### src/rtl/adc_code_decimator.sv
// Frame decimator for ADC codes: sums 2^LOG2_N samples and reports sum, mean,
// clip count and optionally min/max (build with ADC_DECIM_MINMAX_EN).
module adc_code_decimator #(
    parameter int B      = 8,
    parameter int LOG2_N = 4
) (
    input  logic                clock,
    input  logic                reset,
    input  logic                clear,
    input  logic                in_valid,
    input  logic [B-1:0]        in_code,
    output logic                out_valid,
    input  logic                out_ready,
    output logic [B+LOG2_N-1:0] out_sum,
    output logic [B-1:0]        out_mean,
    output logic [LOG2_N:0]     out_clip,
    output logic [B-1:0]        out_min,
    output logic [B-1:0]        out_max,
    output logic                overrun
);

    localparam int SW = B + LOG2_N;
    localparam int CW = LOG2_N + 1;

    logic [LOG2_N-1:0] cntQ, cntD;
    logic [SW-1:0]     accQ, accD, accNext;
    logic [CW-1:0]     clipQ, clipD, clipNext;
    logic              outValidQ, outValidD;
    logic [SW-1:0]     outSumQ, outSumD;
    logic [CW-1:0]     outClipQ, outClipD;
    logic              overrunQ, overrunD;

    logic isFirst, isLast, isClip, frameDone, transfer, canLoad;

    assign isFirst   = (cntQ == '0);
    assign isLast    = (cntQ == '1);
    assign isClip    = (in_code == {B{1'b1}});
    assign frameDone = in_valid & isLast;
    assign transfer  = outValidQ & out_ready;
    assign canLoad   = ~outValidQ | out_ready;

    // The first sample of a frame seeds the running values instead of combining.
    assign accNext  = (isFirst ? '0 : accQ) + {{LOG2_N{1'b0}}, in_code};
    assign clipNext = (isFirst ? '0 : clipQ) + {{LOG2_N{1'b0}}, isClip};

    always_comb begin
        cntD      = cntQ;
        accD      = accQ;
        clipD     = clipQ;
        outValidD = outValidQ;
        outSumD   = outSumQ;
        outClipD  = outClipQ;
        overrunD  = overrunQ;
        if (clear) begin
            cntD      = '0;
            accD      = '0;
            clipD     = '0;
            outValidD = 1'b0;
            outSumD   = '0;
            outClipD  = '0;
            overrunD  = 1'b0;
        end else begin
            if (in_valid) begin
                cntD  = cntQ + 1'b1;
                accD  = accNext;
                clipD = clipNext;
            end
            if (transfer) begin
                outValidD = 1'b0;
            end
            // A completed frame wins over the transfer; if the holder stays full it is dropped.
            if (frameDone) begin
                if (canLoad) begin
                    outValidD = 1'b1;
                    outSumD   = accNext;
                    outClipD  = clipNext;
                end else begin
                    overrunD = 1'b1;
                end
            end
        end
    end

    always_ff @(posedge clock or posedge reset) begin
        if (reset) begin
            cntQ      <= '0;
            accQ      <= '0;
            clipQ     <= '0;
            outValidQ <= 1'b0;
            outSumQ   <= '0;
            outClipQ  <= '0;
            overrunQ  <= 1'b0;
        end else begin
            cntQ      <= cntD;
            accQ      <= accD;
            clipQ     <= clipD;
            outValidQ <= outValidD;
            outSumQ   <= outSumD;
            outClipQ  <= outClipD;
            overrunQ  <= overrunD;
        end
    end

    assign out_valid = outValidQ;
    assign out_sum   = outSumQ;
    assign out_mean  = outSumQ[SW-1:LOG2_N];
    assign out_clip  = outClipQ;
    assign overrun   = overrunQ;

`ifdef ADC_DECIM_MINMAX_EN
    logic [B-1:0] minQ, minD, maxQ, maxD, minNext, maxNext;
    logic [B-1:0] outMinQ, outMinD, outMaxQ, outMaxD;
    logic         frameLoad;

    assign frameLoad = frameDone & canLoad & ~clear;
    assign minNext   = (isFirst || (in_code < minQ)) ? in_code : minQ;
    assign maxNext   = (isFirst || (in_code > maxQ)) ? in_code : maxQ;

    // Trackers follow the same clear/load rules as the sum and clip paths.
    always_comb begin
        minD    = minQ;
        maxD    = maxQ;
        outMinD = outMinQ;
        outMaxD = outMaxQ;
        if (clear) begin
            minD    = '0;
            maxD    = '0;
            outMinD = '0;
            outMaxD = '0;
        end else begin
            if (in_valid) begin
                minD = minNext;
                maxD = maxNext;
            end
            if (frameLoad) begin
                outMinD = minNext;
                outMaxD = maxNext;
            end
        end
    end

    always_ff @(posedge clock or posedge reset) begin
        if (reset) begin
            minQ    <= '0;
            maxQ    <= '0;
            outMinQ <= '0;
            outMaxQ <= '0;
        end else begin
            minQ    <= minD;
            maxQ    <= maxD;
            outMinQ <= outMinD;
            outMaxQ <= outMaxD;
        end
    end

    assign out_min = outMinQ;
    assign out_max = outMaxQ;
`else
    assign out_min = '0;
    assign out_max = '0;
`endif

endmodule

### config.mk
export PLATFORM = ihp-sg13g2
export DESIGN_NAME = adc_code_decimator
export DESIGN_NICKNAME = d
export VERILOG_FILES = /design/src/rtl/adc_code_decimator.sv
export SDC_FILE = /design/constraint.sdc
export NUM_CORES = 1
export LEC_CHECK = 0
export ABC_AREA = 1
export BUFFER_PORTS_ARGS = -buffer_cell sg13g2_buf_4
export CAP_MARGIN = 15
export CELL_PAD_IN_SITES_DETAIL_PLACEMENT = 2
export CELL_PAD_IN_SITES_GLOBAL_PLACEMENT = 2
export CORE_MARGIN = 20
export CORE_UTILIZATION = 31
export DETAILED_ROUTE_END_ITERATION = 12
export GPL_TIMING_DRIVEN = 1
export PLACE_DENSITY = 0.74
export SLEW_MARGIN = 20
export SYNTH_ARGS = -nofsm -noshare
export SYNTH_HDL_FRONTEND = slang
export SYNTH_SLANG_ARGS = --single-unit
### constraint.sdc
create_clock -name clock -period 3.6 [get_ports clock]
set_input_delay 1.08 -clock clock [delete_from_list [all_inputs] [get_ports clock]]
set_output_delay 1.08 -clock clock [all_outputs]
set_load 0.02 [all_outputs]
# After elaboration in Yosys (flattened, before gate mapping)
# Index checks and enable logic that the tools add are counted.
# W data, S select, Z words.
# totals
regBits	40
in_bits	13
out_inout_bits	43
wordCells	44
# op_classes
addsub	3
n_eq_ne	3
muxes	21
n_bitwise	4
reduce_logical	6
# ops
op	count
$mux W12	6
$mux W5	6
$add A12 B8 Y12	1
$eq A8 B8 Y1 const B	1
$mux W4	2
$mux W1	7
$reduce_bool A2 Y1	3
$add A5 B1 Y5	1
$add A4 B1 Y4 const B	1
$eq A4 B4 Y1 const B	1
$logic_not A4 Y1	1
$reduce_and A2 Y1	2
$and A1 B1 Y1	2
$ne A2 B2 Y1 const B	1
$not A1 Y1	1
$or A1 B1 Y1	1

# Longest topological paths before layout
# Gate-level depths: netlist of run 1.
# logic_depth
word_depth	6
mapped_depth	18
depth_no_buf	18

# Least setup slack after synthesis of run 1
# Ideal clock, no wire load.
# synth_path
path_kind	input -> register
start	input in_code[0]
end	register outSumQ[11] (netlist: out_sum[11])
setup_time_ns	0.117
arrival_time_ns	2.170
t_required_ns	3.483
path_slack_ns	1.312
path_stages	14
n_path_buf	0
cell_sequence	nand3_1 -> o21ai_1 -> nand2_1 -> nand2_2 -> nand2_2 -> nand2_2 -> nand2_2 -> nand2_2 -> nand3_1 -> nand2_2 -> nand4_1 -> a21oi_2 -> nand3_1 -> nand2_1
# synth_via
elab_chain_len	4
# synth_lines
element	line	source
start: declaration	11	input logic [B-1:0] in_code,
$add A12 B8 Y12	43	assign accNext = (isFirst ? '0 : accQ) + {{LOG2_N{1'b0}}, in_code};
$mux W12	73	if (canLoad) begin
$mux W12	72	if (frameDone) begin
$mux W12	54	if (clear) begin
end signal: assignment	98	outSumQ <= outSumD;
end: declaration	29	logic [SW-1:0] outSumQ, outSumD;
# No other way between the ends. The select of a mux whose other input is x is not followed.
# A chain may end at the register's enable or synchronous reset.

# Final worst setup path of run 1
# layout_path
start	input in_code[0]
end	register outSumQ[10] (netlist: out_sum[10])
# The elaborated chain is that of the path after synthesis.

==> impl_summary.md, run 1 <==
Critical path
The delay of the slowest cell on the worst path is 0.19 ns. Walking the worst path, the cells encountered are buf_4 > nand3_1 > o21ai_1 > nand2_1 > nand2_2 > nand2_2 > nand2_2 > nand2_2 > nand2_2 > nand3_1 > nand2_2 > nand2_1 > nor2b_2 > nor2_1 > nor2_2 > nand3_1 > nand2_1. The reg2reg setup slack is 1.68 ns. By startpoint and endpoint, the worst setup path is classified as primary input to register. The depth of the worst register-to-register path is 19. The startpoint identified for the worst register-to-register timing path is cntQ[3].

At the worst endpoint, the required time is 3.71 ns. The critical path endpoint category is a register. The worst setup path startpoint is in_code[0].

The endpoint identified for the worst register-to-register timing path is out_sum[10]. The worst setup path is launched from a primary input. In this run the worst path has a maximum fanout of 4. The cell with the largest stage delay on the worst path is sg13g2_o21ai_1. Among the stages of the critical path, the cell type that occurs most often is sg13g2_nand2_2. The arrival time at the worst endpoint is 2.45 ns.

Outcome
The flow ran to the end, and the final reports show no timing, DRC or antenna violations.

Logic synthesis
The share of synthesized area occupied by flip-flops and latches is 0.495. The average instance area after synthesis is 13.9 µm². The compound-gate portion of the synthesized area is 0.139. The post-synthesis xor/xnor area fraction is 0. By area, the combinational part of the netlist is dominated by simple AND/OR/NAND/NOR gates. Of the total synthesized cell area, the portion taken by AND, OR, NAND and NOR gates is 0.256.

For this run, the number of Yosys warnings is 1. Synthesis inferred 40 register bits. The synthesized netlist occupies a cell area of 3960 µm². The distinct cell type count of the synthesized netlist is 23. After synthesis, the share of cell area in mux cells is 0.00459. The count of mapped cells out of synthesis is 285.

Clock network
The total CTS buffers is 9. The latest clock arrival within the worst-skew pair is 0.23 ns. TritonCTS built the clock tree.

In this run the deepest clock path goes through 2 buffers. The clock slew seen by the registers of the worst setup and hold paths is 0.04 ns. Clock tree synthesis found a total of 40 sinks. The H-tree generated during clock tree synthesis spans 3 levels. The buffer cell driving the clock tree root is sg13g2_buf_4. The hold buffer count at cts is 0.

The post-CTS setup buffer count is 0. The number of gates resized after cts is 0.

Global routing
Entering global routing, the biggest net connects 9 pins. The initial antenna violation count was 0. The number of global-route vias before repair was 2119. The total global routing overflow is 0. The first global-routing pass estimated 14200 µm of wire.

The overall fraction of global-route tracks in use is 0.0540.

Timing
The setup total negative slack is 0 ns. The least setup slack across all paths after layout is 1.26 ns. The max-fanout violation count was 0. The worst pin sits at a relative slew slack of 0.868. The hold violation total from the final report is 0.

The final setup violation count is 0. At the pin with the least slew margin, the transition time is 0.331 ns. Setup repair after global routing left no endpoint under its margin. The worst-case clock skew is 0.00344 ns. In the finished design, the share of the clock period the worst path needs comes to 0.650.

The upper clock frequency limit is 428 MHz. The number of max-slew violations in the final report was 0. The worst path needs 2.34 ns of the cycle, external delays included.

Floorplanning
The starting density of the core is 0.321. The floorplan has 29 rows. In this run the vertical extent of the chip is 153 µm.

The area of the core is 12300 µm². During tapcell insertion the tool placed 0 well taps. The die covers 23400 µm². Pin placement for this block handled 56 I/O pins. The die outline width is 153 µm.

Route
The final wirelength is 8920 µm. The first-pass detailed-route iteration total is 4. The routed wire length per instance is 26.9 µm. The detailed router finished its first iteration with 72 violations. The remaining antenna violation count after routing is 0. The via total after detailed routing is 1883.

The detail-routed via count per cell is 5.67. The number of DRC violations after detailed routing is 0.

Cells and area
The area of all placed cells without fillers is 4640 µm². Leaving out fill and tap cells, the most frequent cell in the layout is sg13g2_buf_4. The number of antenna diodes in the final layout is 0. The area growth from synthesis to layout is 17.4%.

In the final layout, the share of cells above drive strength 1 is 0.181. In the layout the commonest cells are sg13g2_buf_4 (48), sg13g2_dfrbpq_1 (40), sg13g2_nor2_1 (33), sg13g2_nand2_1 (33). The share of the core filled with cells is 0.377. At the end of the flow, the number of nets in the layout was 347.

Placement
The estimated wirelength of the detail-placed design is 7260 µm. Port buffering added 39 buffers. In this run the cell area measured after placement is 4510 µm².

The last weighted congestion value of the routability-driven placer is 0.492. Before CTS, the worst setup slack after placement is 1.04 ns.

Min path
The number of cells on the worst hold path is 2. The type of the tightest min-delay check is register to register. The sink of the worst hold path is clipQ[2]. The start point of the worst min-delay path is clipQ[2].

Power and ir drop
The power after layout is 0.945 mW. The power density over the cells is 203 nW/µm². The highest ir drop seen on vdd is 3.83 mV. The total leakage power is 487 nW.

Flow run
The total of max-cap violations is 0.
## routing by layer
metal / share of wire / track usage / routed length, µm / up-vias
Metal1: - / - / - / 1017
Metal4: 0.0085 / 0 / 76 / 0
Metal2: 0.56 / 0.140 / 4980 / 857
Metal3: 0.43 / 0.0829 / 3860 / 9
Metal5: 0 / 0 / 0 / -
## cells by family (layout without fill, tap and decap cells)
group           Yosys count  count (layout)
compound gates           60              60
buf+inv                  63              95
flops                    40              40
mux                       1               1
other cells               1              16
simple gates            120             120
## synthesized netlist by cell type
| master | count | area, µm² |
|---|---|---|
| sg13g2_tielo | 1 | 7.26 |
| sg13g2_inv_1 | 30 | 163 |
| sg13g2_nor2b_2 | 1 | 12.7 |
| sg13g2_nand2_1 | 33 | 240 |
| sg13g2_nand3_1 | 17 | 154 |
| sg13g2_nor2_1 | 33 | 240 |
| sg13g2_nor2_2 | 1 | 10.9 |
| sg13g2_nor3_1 | 9 | 81.6 |
| sg13g2_a21oi_1 | 30 | 272 |
| sg13g2_o21ai_1 | 29 | 263 |
| sg13g2_mux2_1 | 1 | 18.1 |
| sg13g2_nor2b_1 | 4 | 36.3 |
| sg13g2_nand3b_1 | 4 | 50.8 |
| sg13g2_and3_2 | 1 | 12.7 |
| sg13g2_or2_1 | 1 | 9.07 |
| sg13g2_nand4_1 | 3 | 32.7 |
| sg13g2_buf_1 | 31 | 225 |
| sg13g2_nand2_2 | 7 | 76.2 |
| sg13g2_dfrbpq_1 | 40 | 1960 |
| sg13g2_buf_2 | 2 | 18.1 |
| sg13g2_and3_1 | 1 | 12.7 |
| sg13g2_nand2b_1 | 5 | 45.4 |
| sg13g2_a21oi_2 | 1 | 14.5 |
## power by group
part	switching, mW	total [mW]	internal (mW)
Sequential	0.0103	0.635	0.625
Clock	0.101	0.193	0.0917
Combinational	0.0730	0.116	0.0434
## registers in the layout, indices dropped and copies added (netlist names)
name	flops
overrun	1
out_sum	12
out_clip	5
out_valid	1
clipQ	5
accQ	12
cntQ	4
## worst max-delay path by stage
| stage | slack, ns | cells past startpoint | to |
|---|---|---|---|
| 2_1_floorplan | 1.31 | 14 | out_sum[11] |
| 3_3_place_gp | 1.07 | 15 | out_sum[11] |
| 3_5_place_dp | 1.04 | 17 | out_sum[10] |
| 4_1_cts | 1.27 | 15 | accQ[11] |
| 5_1_grt | 1.07 | 13 | out_clip[2] |
| 6_report | 1.26 | 17 | out_sum[10] |
## per-stage QoR
step	cells	hold slack, ns
2_1_floorplan	300	0.268
3_3_place_gp	323	0.278
3_5_place_dp	323	0.281
4_1_cts	332	0.294
5_1_grt	332	0.307
6_report	332	0.289
## final cells by class
| type | count | area (µm²) |
|---|---|---|
| clock buffers | 9 | 131 |
| fillers | 875 | 7670 |
| flip-flops and latches | 40 | 1960 |
| tie cells | 16 | 116 |
| repair buffers | 56 | 691 |
| inverters | 30 | 163 |
| multi-input cells | 181 | 1580 |
## critical path: cells and delay by family
| family | cells | cell delay [ns] |
|---|---|---|
| compound gates | 1 | 0.19 |
| simple gates | 15 | 1.12 |
| buf+inv | 1 | 0.07 |
Note: power is estimated with default switching activity, not from simulation.
==> run 2: changes to the inputs <==
==> constraint.sdc (replaced) <==
create_clock -name clock -period 2.2 [get_ports clock]
set_input_delay 0.66 -clock clock [delete_from_list [all_inputs] [get_ports clock]]
set_output_delay 0.66 -clock clock [all_outputs]
set_load 0.02 [all_outputs]
==> impl_summary.md, run 2 (synthesis results as in run 1) <==
Critical path
The worst setup path is launched from a primary input. The arrival time at the worst endpoint is 2.08 ns (-0.37 ns). The reg2reg setup slack came to 0.24 ns (-1.44 ns). STA classifies the critical path endpoint as a register.

The required arrival time at the worst endpoint is 2.32 ns (-1.39 ns). The type of the setup path with the least slack is primary input to register. The biggest fanout along the worst timing path is 4 (unchanged).

Cells and area
In the layout the commonest cells are sg13g2_buf_4 (48), sg13g2_dfrbpq_1 (40), sg13g2_nor2_1 (33), sg13g2_nand2_1 (33). The number of antenna diodes is 0 (unchanged). The share of the core filled with cells is 0.380 (+0.00280).

The final net count is 351 (+1.2%). The fraction of final layout cells with drive strength greater than 1 is 0.188 (+0.00678). The most common cell after layout, fill and taps aside is sg13g2_buf_4. The number of standard cells in the final layout excluding fillers is 336 (+1.2%). The final-layout fill cell count was 862 (-1.5%).

Relative to the synthesized area, the layout overhead comes to 18.3%.

Clock network
The sink count of the clock tree is 40 (unchanged). The latest clock arrival within the worst-skew pair came to 0.23 ns (about the same). The number of H-tree branching levels is 3 (unchanged).

The buffer cell driving the clock tree root is sg13g2_buf_4. The post-CTS setup buffer count came to 0 (unchanged). The hold buffer count at cts is 0 (unchanged). The clock slew seen by the registers of the worst setup and hold paths came to 0.04 ns (about the same).

The clock tree from TritonCTS is built. The number of gates resized after cts came to 0 (unchanged). The total CTS buffers was 9 (unchanged). The number of buffers on the longest clock path is 2 (unchanged).

Route
The routed wire length per instance is 27.2 µm (+1.4%). The first-pass detailed-route iteration total is 4 (unchanged). The starting DRC count in detailed routing was 78 (+8.3%). The detail-routed via count per cell is 5.75 (+1.4%). The via total after detailed routing is 1933 (+2.7%).

The final wirelength is 9150 µm (+2.6%). The remaining antenna violation count after routing is 0 (unchanged). The number of DRC violations after detailed routing is 0 (unchanged).

Floorplanning
The die extent in y came to 153 µm (unchanged). The count of inserted tapcells was 0 (unchanged). The die outline width was 153 µm (unchanged). The area of the core is 12300 µm² (unchanged).

The overall die area was 23400 µm² (unchanged). The I/O pin total came to 56 (unchanged). The standard-cell row count came to 29 (unchanged). The starting density of the core is 0.321 (unchanged).

Global routing
The number of global-route vias before repair is 2146 (+1.3%). The initial antenna violation count came to 0 (unchanged). The total global routing overflow is 0 (unchanged).

The overall fraction of global-route tracks in use is 0.0554 (+0.00140). The wire length of the first global-routing pass was 14400 µm (+1.5%). The largest net degree at the start of global routing is 9 (unchanged).

Timing
Dividing the final minimum period by the clock period gives 0.892. The relative max-transition margin was 0.890 (+0.0221). The setup total negative slack was 0 ns (unchanged). Timing would allow up to 510 MHz. The worst-case clock skew is 0.00382 ns (+0.000372 ns). The transition time of the tightest slew-check pin is 0.275 ns (-0.0554 ns).

The final setup violation count is 0 (unchanged). The number of max-slew violations in the final report is 0 (unchanged). The minimum clock period is 1.96 ns. The max-fanout violation count is 0 (unchanged). Setup repair after global routing left no endpoint under its margin. The hold violation total from the final report is 0 (unchanged).

Outcome
The flow ran to the end, and the final reports show no timing, DRC or antenna violations.

Power and ir drop
The power density over the cells came to 331 nW/µm² (+63%). The total leakage power is 486 nW (-0.19%). The highest ir drop seen on vdd came to 2.49 mV (-35%).

Placement
The last weighted congestion value of the routability-driven placer is 0.494 (+0.47%). The count of buffers inserted at the top-level ports came to 39 (unchanged). The cell count after placement is 327 (+1.2%).

The estimated wirelength of the detail-placed design is 7370 µm (+1.5%).

Min path
The type of the tightest min-delay check is register to register.

Flow run
The total of max-cap violations was 0 (unchanged).
==> run 2: worst paths after layout <==
path                       startpoint    endpoint  cells past startpoint
max reg2reg                   cntQ[0]    accQ[11]                     17
min in group asynchronous       reset     overrun                      2
min                          clipQ[3]    clipQ[3]                      2
max                        in_code[0]    accQ[11]                     15
max in group asynchronous       reset  out_sum[6]                      4
min reg2reg                  clipQ[3]    clipQ[3]                      2
==> run 2: where the power goes <==
group,switching (mW),internal [mW]
sequential,0.0171,1.02
combinational,0.122,0.0727
clock,0.165,0.150
total,0.304,1.24
==> run 2: area by class of cell <==
type | count | area [µm²] | share of cell area
inverters | 30 | 163 | 0.0349
multi-input cells | 181 | 1580 | 0.338
clock buffers | 9 | 131 | 0.0279
flip-flops and latches | 40 | 1960 | 0.419
tie cells | 16 | 116 | 0.0248
repair buffers | 60 | 726 | 0.155
==> run 2: worst max-delay path, cell delays in order <==
cell,delay [ns]
sg13g2_buf_4,0.07
sg13g2_nand3_1,0.15
sg13g2_o21ai_1,0.19
sg13g2_nand2_1,0.09
sg13g2_nand2_2,0.06
sg13g2_nand2_2,0.05
sg13g2_nand2_2,0.06
sg13g2_nand2_2,0.05
sg13g2_nand2_2,0.04
sg13g2_nand3_1,0.11
sg13g2_nand2_2,0.07
sg13g2_nand4_1,0.23
sg13g2_a21oi_2,0.11
sg13g2_nand3_1,0.08
sg13g2_nand2_1,0.04
==> run 2: per-stage QoR <==
step | setup WS, ns | hold slack (ns) | power (mW) | area [µm²]
floorplan | 0.332 | 0.268 | 1.16 | 4060
global placement | 0.118 | 0.281 | 1.24 | 4550
detailed placement | 0.0391 | 0.290 | 1.25 | 4550
CTS | 0.279 | 0.302 | 1.57 | 4680
global route | 0.0999 | 0.318 | 1.62 | 4680
finish | 0.238 | 0.298 | 1.55 | 4680
==> run 2: per-layer routing <==
layer,global-route usage,routed length [µm]
Metal2,0.142,5170
Metal3,0.0859,3920
Metal4,0,66
Metal5,0,0
